### src/rtl/debounce_pkg.sv
// Shared definitions for the input debouncer: FSM state encoding and defaults.
package debounce_pkg;

  typedef enum logic [1:0] {
    IDLE_LO = 2'b00,
    WAIT_HI = 2'b01,
    IDLE_HI = 2'b11,
    WAIT_LO = 2'b10
  } state_e;

  localparam int unsigned DEFAULT_STABLE_CNT = 50000;
  localparam int unsigned SYNC_DEPTH         = 2;

endpackage

### src/rtl/sync_2ff.sv
// Two-flop synchronizer bringing an asynchronous level into the clk domain.
module sync_2ff
  import debounce_pkg::*;
(
  input  logic clk,
  input  logic clr,
  input  logic din,
  output logic dout
);

  logic [SYNC_DEPTH-1:0] ff_q;
  logic [SYNC_DEPTH-1:0] ff_d;

  always_comb begin
    ff_d = {ff_q[SYNC_DEPTH-2:0], din};
  end

  always_ff @(posedge clk or negedge clr) begin
    if (!clr) begin
      ff_q <= '0;
    end else begin
      ff_q <= ff_d;
    end
  end

  assign dout = ff_q[SYNC_DEPTH-1];

endmodule

### src/rtl/input_debouncer.sv
// Debounces a raw input into a clean level plus rise/fall/en strobes for a latch.
// Define INPUT_DEBOUNCE_SYNC_EN to place a 2-FF synchronizer in front of the FSM.
module input_debouncer
  import debounce_pkg::*;
#(
  parameter int unsigned STABLE_CNT = DEFAULT_STABLE_CNT,
  parameter int unsigned CNT_W      = 16
) (
  input  logic clk,
  input  logic clr,
  input  logic din,
  output logic dout,
  output logic en_pulse,
  output logic rise,
  output logic fall,
  output logic busy
);

  localparam logic [CNT_W-1:0] CNT_TERM = CNT_W'(STABLE_CNT - 1);

  logic s;

`ifdef INPUT_DEBOUNCE_SYNC_EN
  sync_2ff u_sync (
    .clk  (clk),
    .clr  (clr),
    .din  (din),
    .dout (s)
  );
`else
  assign s = din;
`endif

  state_e           state_q, state_d;
  logic [CNT_W-1:0] cnt_q, cnt_d;
  logic             dout_q, dout_d;
  logic             rise_q, rise_d;
  logic             fall_q, fall_d;
  logic             en_pulse_q, en_pulse_d;
  logic             busy_q, busy_d;

  always_comb begin
    state_d = state_q;
    cnt_d   = cnt_q;
    dout_d  = dout_q;
    rise_d  = 1'b0;
    fall_d  = 1'b0;
    case (state_q)
      IDLE_LO: begin
        cnt_d = '0;
        if (s) state_d = WAIT_HI;
      end
      IDLE_HI: begin
        cnt_d = '0;
        if (!s) state_d = WAIT_LO;
      end
      WAIT_HI: begin
        if (!s) begin
          state_d = IDLE_LO;
          cnt_d   = '0;
        end else if (cnt_q == CNT_TERM) begin
          state_d = IDLE_HI;
          cnt_d   = '0;
          dout_d  = 1'b1;
          rise_d  = 1'b1;
        end else begin
          cnt_d = cnt_q + CNT_W'(1);
        end
      end
      WAIT_LO: begin
        if (s) begin
          state_d = IDLE_HI;
          cnt_d   = '0;
        end else if (cnt_q == CNT_TERM) begin
          state_d = IDLE_LO;
          cnt_d   = '0;
          dout_d  = 1'b0;
          fall_d  = 1'b1;
        end else begin
          cnt_d = cnt_q + CNT_W'(1);
        end
      end
      default: begin
        state_d = IDLE_LO;
        cnt_d   = '0;
        dout_d  = 1'b0;
      end
    endcase
    // busy mirrors the next state so it rises on WAIT entry and drops on exit
    busy_d     = (state_d == WAIT_HI) || (state_d == WAIT_LO);
    en_pulse_d = rise_d | fall_d;
  end

  always_ff @(posedge clk or negedge clr) begin
    if (!clr) begin
      state_q    <= IDLE_LO;
      cnt_q      <= '0;
      dout_q     <= 1'b0;
      rise_q     <= 1'b0;
      fall_q     <= 1'b0;
      en_pulse_q <= 1'b0;
      busy_q     <= 1'b0;
    end else begin
      state_q    <= state_d;
      cnt_q      <= cnt_d;
      dout_q     <= dout_d;
      rise_q     <= rise_d;
      fall_q     <= fall_d;
      en_pulse_q <= en_pulse_d;
      busy_q     <= busy_d;
    end
  end

  assign dout     = dout_q;
  assign rise     = rise_q;
  assign fall     = fall_q;
  assign en_pulse = en_pulse_q;
  assign busy     = busy_q;

endmodule

### config.mk
export PLATFORM = ihp-sg13g2
export DESIGN_NAME = input_debouncer
export DESIGN_NICKNAME = d
export VERILOG_FILES = /design/src/rtl/debounce_pkg.sv /design/src/rtl/sync_2ff.sv /design/src/rtl/input_debouncer.sv
export SDC_FILE = /design/constraint.sdc
export NUM_CORES = 1
export LEC_CHECK = 0
export BUFFER_PORTS_ARGS = -buffer_cell sg13g2_buf_4
export CAP_MARGIN = 40
export CELL_PAD_IN_SITES_DETAIL_PLACEMENT = 1
export CELL_PAD_IN_SITES_GLOBAL_PLACEMENT = 2
export CORE_ASPECT_RATIO = 1.4
export CORE_MARGIN = 20
export CORE_UTILIZATION = 30
export CTS_BUF_LIST = sg13g2_buf_8
export CTS_CLUSTER_DIAMETER = 50
export CTS_CLUSTER_SIZE = 5
export DETAILED_ROUTE_END_ITERATION = 10
export GPL_TIMING_DRIVEN = 0
export PLACE_DENSITY_LB_ADDON = 0.1
export SETUP_SLACK_MARGIN = 0.1
export SYNTH_ARGS = -nofsm -noshare
export SYNTH_HDL_FRONTEND = slang
export SYNTH_SLANG_ARGS = --single-unit
### constraint.sdc
create_clock -name clk -period 2.6 [get_ports clk]
set_input_delay 0.26 -clock clk [delete_from_list [all_inputs] [get_ports clk]]
set_output_delay 0.26 -clock clk [all_outputs]
set_load 0.03 [all_outputs]
**After elaboration in Yosys (flattened, before gate mapping)**

Index checks and enable logic that the tools add are counted.

- Flip-flop bits (word level): 23
- Bits in latches: 0
- Bits in writable memories: 0
- ROM bits: 0
- Output and inout port bits: 5
- Logic and storage cells: 45
- Memories kept: 0

- $add $sub $neg: 1
- Multipliers: 0
- Divide/modulo/power cells: 0
- $lt $le $gt $ge: 0
- Equality and inequality tests: 10
- Shift operators: 0
- Muxes and demuxes: 21
- Bitwise logic cells: 1
- Reductions and logical operators: 5

Operators by type and width:

| operator | number |
|---|---|
| 16-bit 2-to-1 mux | 3 |
| 16-bit one-hot mux with 3 select lines | 1 |
| 16-bit by 1-bit adder with 16-bit output, second input constant | 1 |
| 16-bit equality test, second input constant | 1 |
| 2-bit 2-to-1 mux | 6 |
| 1-bit 2-to-1 mux | 9 |
| 2-bit != test, second input constant | 4 |
| 2-bit one-hot mux with 4 select lines | 1 |
| 2-bit equality test, second input constant | 3 |
| 5-bit AND reduction | 1 |
| 2-bit by 1-bit equality test with 1-bit output, second input constant | 2 |
| 2-bit logical NOT | 1 |
| 1-bit one-hot mux with 2 select lines | 1 |
| 2-bit nonzero test | 1 |
| 2-bit OR reduction | 1 |
| 1-bit logical OR | 1 |
| 1-bit OR | 1 |

**Longest topological paths before layout**

Gate-level depths: netlist of the first run.

- Depth after elaboration: 6
- Mapped depth: 7
- Gate-level depth less buffers: 5

**Worst setup path after synthesis of the first run**

OpenSTA, ideal clock, no wires.

- Path type: register -> register
- Start point: register cnt_q[0]
- End point: register cnt_q[13]
- Setup time: 0.124 ns
- Arrival: 1.019 ns
- Data required time: 2.476 ns
- Path slack: 1.457 ns
- Stages on the path, launching flop included: 7
- Buffers on the path: 1
- Period minus slack after synthesis: 1.143 ns
- Path through: dfrbpq_1 > and4_1 > buf_4 > nand4_1 > nor4_1 > xnor2_1 > nor2_1

- Word-level cells in the longest chain between the ends: 4
- Elaborated cells between the ends (all ways): 6

Ends and longest elaborated chain:

| what | line | source |
|---|---|---|
| start: declaration | input_debouncer.sv:35 | `logic [CNT_W-1:0] cnt_q, cnt_d;` |
| start signal: assignment | input_debouncer.sv:105 | `cnt_q <= cnt_d;` |
| 16-bit by 1-bit adder with 16-bit output / 16-bit equality test (equally long branches) | n/a |  |
| 16-bit 2-to-1 mux * | input_debouncer.sv:61, input_debouncer.sv:74 |  |
| 16-bit 2-to-1 mux, on equally long branches | input_debouncer.sv:58, input_debouncer.sv:71 |  |
| 16-bit one-hot mux with 3 select lines * | input_debouncer.sv:48 | `case (state_q)` |
| net cnt_d[13] | input_debouncer.sv:35 |  |

Mark *: on every way through the listed nets, which the timed path passes. The rest lies on a longest branch.
A chain may end at the register's enable or synchronous reset.

**Worst setup path in the final report of the first run**

- Start point: register cnt_q[0]
- End point: register cnt_q[9]

The elaborated chain is that of the path after synthesis.

==> out/results.ini, run 1 <==
[logic_synthesis]
synth_ff_type = dfrbpq_1
synth-seq-cells = 23
yosys-mux-area-fraction_pct = 0
synth_nets = 110
synth_comb_area_leader = simple AND/OR/NAND/NOR gates
avgSynthCellArea_sq_um = 18.09
ys_types = 21
yosys_warnings = 1
synth_cells = 107
synth-simple-area-share_pct = 24.09
synth_area_sq_um = 1936
synth_xor_area_share_pct = 11.25
ys_seq_area_share_pct = 58.20
synth_compound_area_share_pct = 2.530

[job]
drv_cap = 0

[grt]
grt_pass1_wl_microns = 5097
overflow = 0
grt_pass1_vias = 855
track_usage_pct = 3.391
grt_max_degree = 9
antenna_found_initial = 0

[sta]
maxSlewHeadroom_pct = 88.50
post-route-min-period_ns = 1.339
setup_viol = 0
worst_pin_slew_ns = 0.2883
fin_setup_tns_ns = 0
fanout_violations = 0
fmaxAchievable_mhz = 746.9
drv_slew = 0
rsz0062_at_grt = no
worst_hold_slack_ns = 0.2189
hold_viol = 0
period_share_pct = 51.50
fin_skew_ns = 0.001158

[worst_setup_path]
cp-endpoint = cnt_q[9]$_DFF_PN0_
reg2reg_slack_ns = 1.26
endpoint_kind = register
reg2reg_depth = 8
cp_max_fo = 8
critical_path_class = register to register
worstPathRequired_ns = 2.62
rr_startpoint = cnt_q[0]$_DFF_PN0_
timing.rr.end = cnt_q[9]$_DFF_PN0_
critPathLaunch = cnt_q[0]$_DFF_PN0_
cp.arrival_ns = 1.36
worstSetupStartpointType = register

[placement]
dp_hpwl_microns = 2357
place.gp.congestion = 0.4720
portBuffers = 7
placedCellCount = 121

[cells_and_area]
final_cells = 127
postLayoutCoreUtil_pct = 36.02
fillerInstances = 440
drive_above_1_share_pct = 10.24
n_antenna_cell = 0
nNetsFinal = 131
syn_to_final_growth_pct = 14.25
final_cell_mix = dfrbpq_1, nor2_1, buf_1
final_common_cell = dfrbpq_1

[outcome]
status = completed

[clock_network]
numCtsBuffers = 5
post-cts-setup-buffers = 0
cts_root_buf = buf_8
post_cts_resized = 0
cts_tree = done
clockBufferDepth = 2
clkTransAtPathRegs_ns = 0.03
clock-sinks = 23
cts_htree_levels = 2
clkLatencyLatePin_ns = 0.14
hold_buffers = 0

[drt]
vias = 766
drt-initial-drc-count = 27
drc_errors = 0
dr.pass1.iters = 4
drtAntennaViolNets = 0
viasPerCell = 6.031
wl_per_cell_microns = 24.65
wl_microns = 3130

[die]
core_sq_um = 6140
die_area_sq_um = 14570
die_w_microns = 107.9
tapCellCount = 0
io_pins = 8
initial_core_util_pct = 31.53
row_count = 24
die-height_microns = 135.1

[min_path]
worstHoldStart = din
hold_class = input port to register

[power]
ir_drop_uv = 1269
p_leak_uw = 0.2416
powerDensity_nw_per_um2 = 329.0

==> routing by layer <==
metal | global-route usage, % | up-vias | wire, microns
Metal3 | 5.359 | 4 | 1283
Metal4 | 0 | 0 | 26
Metal1 | - | 413 | -
Metal5 | 0 | - | 0
Metal2 | 8.535 | 349 | 1820
==> critical path: stages (launching register included) <==
cell      delay [ns]
dfrbpq_1        0.23
and4_1          0.18
buf_4           0.11
and4_1          0.14
buf_1           0.09
buf_1           0.15
or2_1           0.10
buf_1           0.14
nor2_1          0.07
==> worst min-delay path by stage <==
stage | slack [ns] | depth (start not counted) | endpoint
final | 0.22 | 1 | state_q[0]$_DFF_PN0_
after global routing | 0.21 | 1 | state_q[0]$_DFF_PN0_
after CTS | 0.21 | 1 | state_q[0]$_DFF_PN0_
after detailed placement | 0.31 | 1 | cnt_q[0]$_DFF_PN0_
after global placement | 0.31 | 1 | cnt_q[0]$_DFF_PN0_
after floorplan | 0.28 | 1 | cnt_q[0]$_DFF_PN0_
==> sequential cells by signal, summed over array words and instances (netlist names) <==
signal    flops
cnt_q        16
state_q       2
busy          1
dout          1
en_pulse      1
fall          1
rise          1
==> metrics by stage <==
| step | setup WS (ns) | area, sq um | total power (uW) |
|---|---|---|---|
| 2_1_floorplan | 1.457 | 1936 | 489.0 |
| 3_3_place_gp | 1.276 | 2038 | 498.5 |
| 3_5_place_dp | 1.236 | 2088 | 501.2 |
| 4_1_cts | 1.226 | 2212 | 734.1 |
| 5_1_grt | 1.092 | 2212 | 748.4 |
| 6_report | 1.261 | 2212 | 727.6 |
==> kinds of logic after synthesis <==
| kind of cell | Yosys count |
|---|---|
| buf+inv | 11 |
| xor+xnor | 15 |
| flops | 23 |
| simple gates | 53 |
| compound gates | 5 |
==> where the power goes <==
| group | internal (uW) | total [uW] | switching (uW) |
|---|---|---|---|
| registers | 476 | 478 | 1.27 |
| logic | 6.51 | 18.9 | 12.3 |
| clock network | 143 | 231 | 88.0 |
==> cell type report <==
cell class                 count  area, sq um  share of cell area (%)
inverter                       6        32.66                   1.477
timing repair buffer          14        152.4                   6.891
clock buffer                   5        117.9                   5.332
clock inverter                 1        5.443                  0.2461
sequential                    23         1127                   50.94
buffer                         5        43.55                   1.969
multi-input combinational     73        733.0                   33.14
==> Yosys cell counts, types with 3 or more instances <==
library cell | count | share of area (%)
nor4_1 | 4 | 2.2
and4_1 | 3 | 2.2
nand2b_1 | 3 | 1.4
inv_1 | 6 | 1.7
nor2_1 | 19 | 7.1
xnor2_1 | 9 | 6.7
nor3_1 | 4 | 1.9
dfrbpq_1 | 23 | 58
nand3_1 | 6 | 2.8
buf_1 | 4 | 1.5
nand4_1 | 3 | 1.7
nand2_1 | 7 | 2.6
xor2_1 | 6 | 4.5
No activity file was read; power rests on OpenSTA's default activity.
==> run 2, diff against run 1 <==
Clock period 2.6 ns to 1.1 ns, I/O delays scaled along.
==> out/results.ini, run 2 (synthesis gave the netlist of run 1 again) <==
[drt]
drt-initial-drc-count = 39  ; +44%
vias = 807  ; +5.4%
wl_microns = 3434  ; +9.7%
drc_errors = 0  ; unchanged
viasPerCell = 5.683  ; -5.8%
drtAntennaViolNets = 0  ; unchanged
wl_per_cell_microns = 24.18  ; -1.9%
dr.pass1.iters = 3  ; -1

[worst_setup_path]
critical_path_class = register to register
worstPathRequired_ns = 1.13  ; -1.49 ns
path_delay_family = simple AND/OR/NAND/NOR gates
slowest_delay_ns = 0.18  ; -0.05 ns
cp.arrival_ns = 1.10  ; -0.26 ns
slowest_stage = dfrbpq_2
cpMostUsedCell = buf_8
endpoint_kind = register
path_cells = and4_1 -> buf_8 -> and4_1 -> buf_2 -> buf_8 -> or2_1 -> buf_8 -> nor2_1
cp_num_buf_inv = 4  ; unchanged
cp_max_fo = 8  ; unchanged
worstSetupStartpointType = register

[placement]
placedCellCount = 121  ; unchanged
place.gp.congestion = 0.4652  ; -1.4%
portBuffers = 7  ; unchanged
dp_hpwl_microns = 2383  ; +1.1%

[cells_and_area]
drive_above_1_share_pct = 28.17  ; +18 points
postLayoutCoreUtil_pct = 40.28  ; +4.3 points
syn_to_final_growth_pct = 27.74
largest_register = cnt_q
largest_reg_flops = 16  ; unchanged
final_cells = 142  ; +12%
top_regs = cnt_q (16), state_q (2)
nNetsFinal = 144  ; +9.9%
final_cell_mix = buf_1, nor2_1, dfrbpq_1
n_antenna_cell = 0  ; unchanged

[grt]
grt_pass1_vias = 927  ; +8.4%
grt_max_degree = 9  ; unchanged
grt_pass1_wl_microns = 5558  ; +9.0%
overflow = 0  ; unchanged
track_usage_pct = 3.676  ; +0.29 points
antenna_found_initial = 0  ; unchanged

[power]
powerDensity_nw_per_um2 = 708.5  ; +120%
total_power_uw = 1752  ; +140%
ir_drop_uv = 5110  ; +300%
p_leak_uw = 0.2317  ; -4.1%

[die]
die_w_microns = 107.9  ; unchanged
core_sq_um = 6140  ; unchanged
row_count = 24  ; unchanged
io_pins = 8  ; unchanged
die_area_sq_um = 14570  ; unchanged
initial_core_util_pct = 31.53  ; unchanged
die-height_microns = 135.1  ; unchanged
tapCellCount = 0  ; unchanged

[sta]
fanout_violations = 0  ; unchanged
worst_hold_slack_ns = 0.06513  ; -0.1538 ns
fin_setup_tns_ns = 0  ; unchanged
post-route-min-period_ns = 1.076  ; -0.2632 ns
fmaxAchievable_mhz = 929.7  ; +24%
hold_viol = 0  ; unchanged
worst_pin_slew_ns = 0.2557  ; -0.03265 ns
drv_slew = 0  ; unchanged
setup_viol = 0  ; unchanged
period_share_pct = 97.79  ; +46 points
rsz0062_at_grt = yes
fin_skew_ns = 0.002984  ; +0.001825 ns
maxSlewHeadroom_pct = 89.80  ; +1.3 points

[clock_network]
cts_htree_levels = 2  ; unchanged
clock-sinks = 23  ; unchanged
clkTransAtPathRegs_ns = 0.03  ; about the same
numCtsBuffers = 5  ; unchanged
clockBufferDepth = 2  ; unchanged
clkLatencyLatePin_ns = 0.14  ; about the same
cts_root_buf = buf_8
cts_tree = done
hold_buffers = 0  ; unchanged

[job]
drv_cap = 0  ; unchanged

[min_path]
hold_class = input port to register

[outcome]
status = completed

## run 2: cell types whose count changed in the layout (fill, tap and decap cells not counted), sizes merged
cell,delta
buf,+13
inv,+2
## run 2: worst paths after layout
kind                                      from                    to  slack [ns]  cells past startpoint
setup / recovery            cnt_q[2]$_DFF_PN0_    cnt_q[9]$_DFF_PN0_        0.02                      8
hold / removal                             din  state_q[0]$_DFF_PN0_        0.07                      1
setup reg to reg            cnt_q[2]$_DFF_PN0_    cnt_q[9]$_DFF_PN0_        0.02                      8
hold reg to reg            cnt_q[15]$_DFF_PN0_   cnt_q[15]$_DFF_PN0_        0.32                      2
max in group asynchronous                  clr   cnt_q[10]$_DFF_PN0_        0.48                      3
min in group asynchronous                  clr    cnt_q[6]$_DFF_PN0_        0.30                      2
## run 2: layout make-up
| type | instances | area [sq um] |
|---|---|---|
| clock inverters | 3 | 16.33 |
| flip-flops and latches | 23 | 1145 |
| inverters | 6 | 39.92 |
| fillers | 420 | 3667 |
| repair buffers | 27 | 279.4 |
| plain buffers | 5 | 70.76 |
| clock buffers | 5 | 117.9 |
| multi-input cells | 73 | 803.8 |
## run 2: layer usage
layer | up-vias | wire, microns | GRT usage (%)
Metal5 | - | 0 | 0
Metal3 | 0 | 1304 | 5.488
Metal4 | 0 | 0 | 0
Metal2 | 365 | 2130 | 9.665
Metal1 | 442 | - | -
## run 2: timing repair
item,4_1_cts,5_1_grt
setup buffers,9,4
endpoints found under the setup margin,20,20
pin swaps,4,2
gates resized for setup,22,6
## run 2: stage by stage
step | cell area, sq um | worst slack, ns
final | 2473 | 0.02434
after global routing | 2473 | -0.03285
after CTS | 2422 | 0.01752
after detailed placement | 2105 | -0.1866
after global placement | 2054 | -0.1509
after floorplan | 1952 | 0.007333
## run 2: where the power goes
| group | switching, uW | internal, uW | total [uW] |
|---|---|---|---|
| logic | 32.8 | 21.2 | 54.1 |
| clock network | 225 | 344 | 569 |
| registers | 1.44 | 1130 | 1130 |
| total | 259 | 1490 | 1750 |
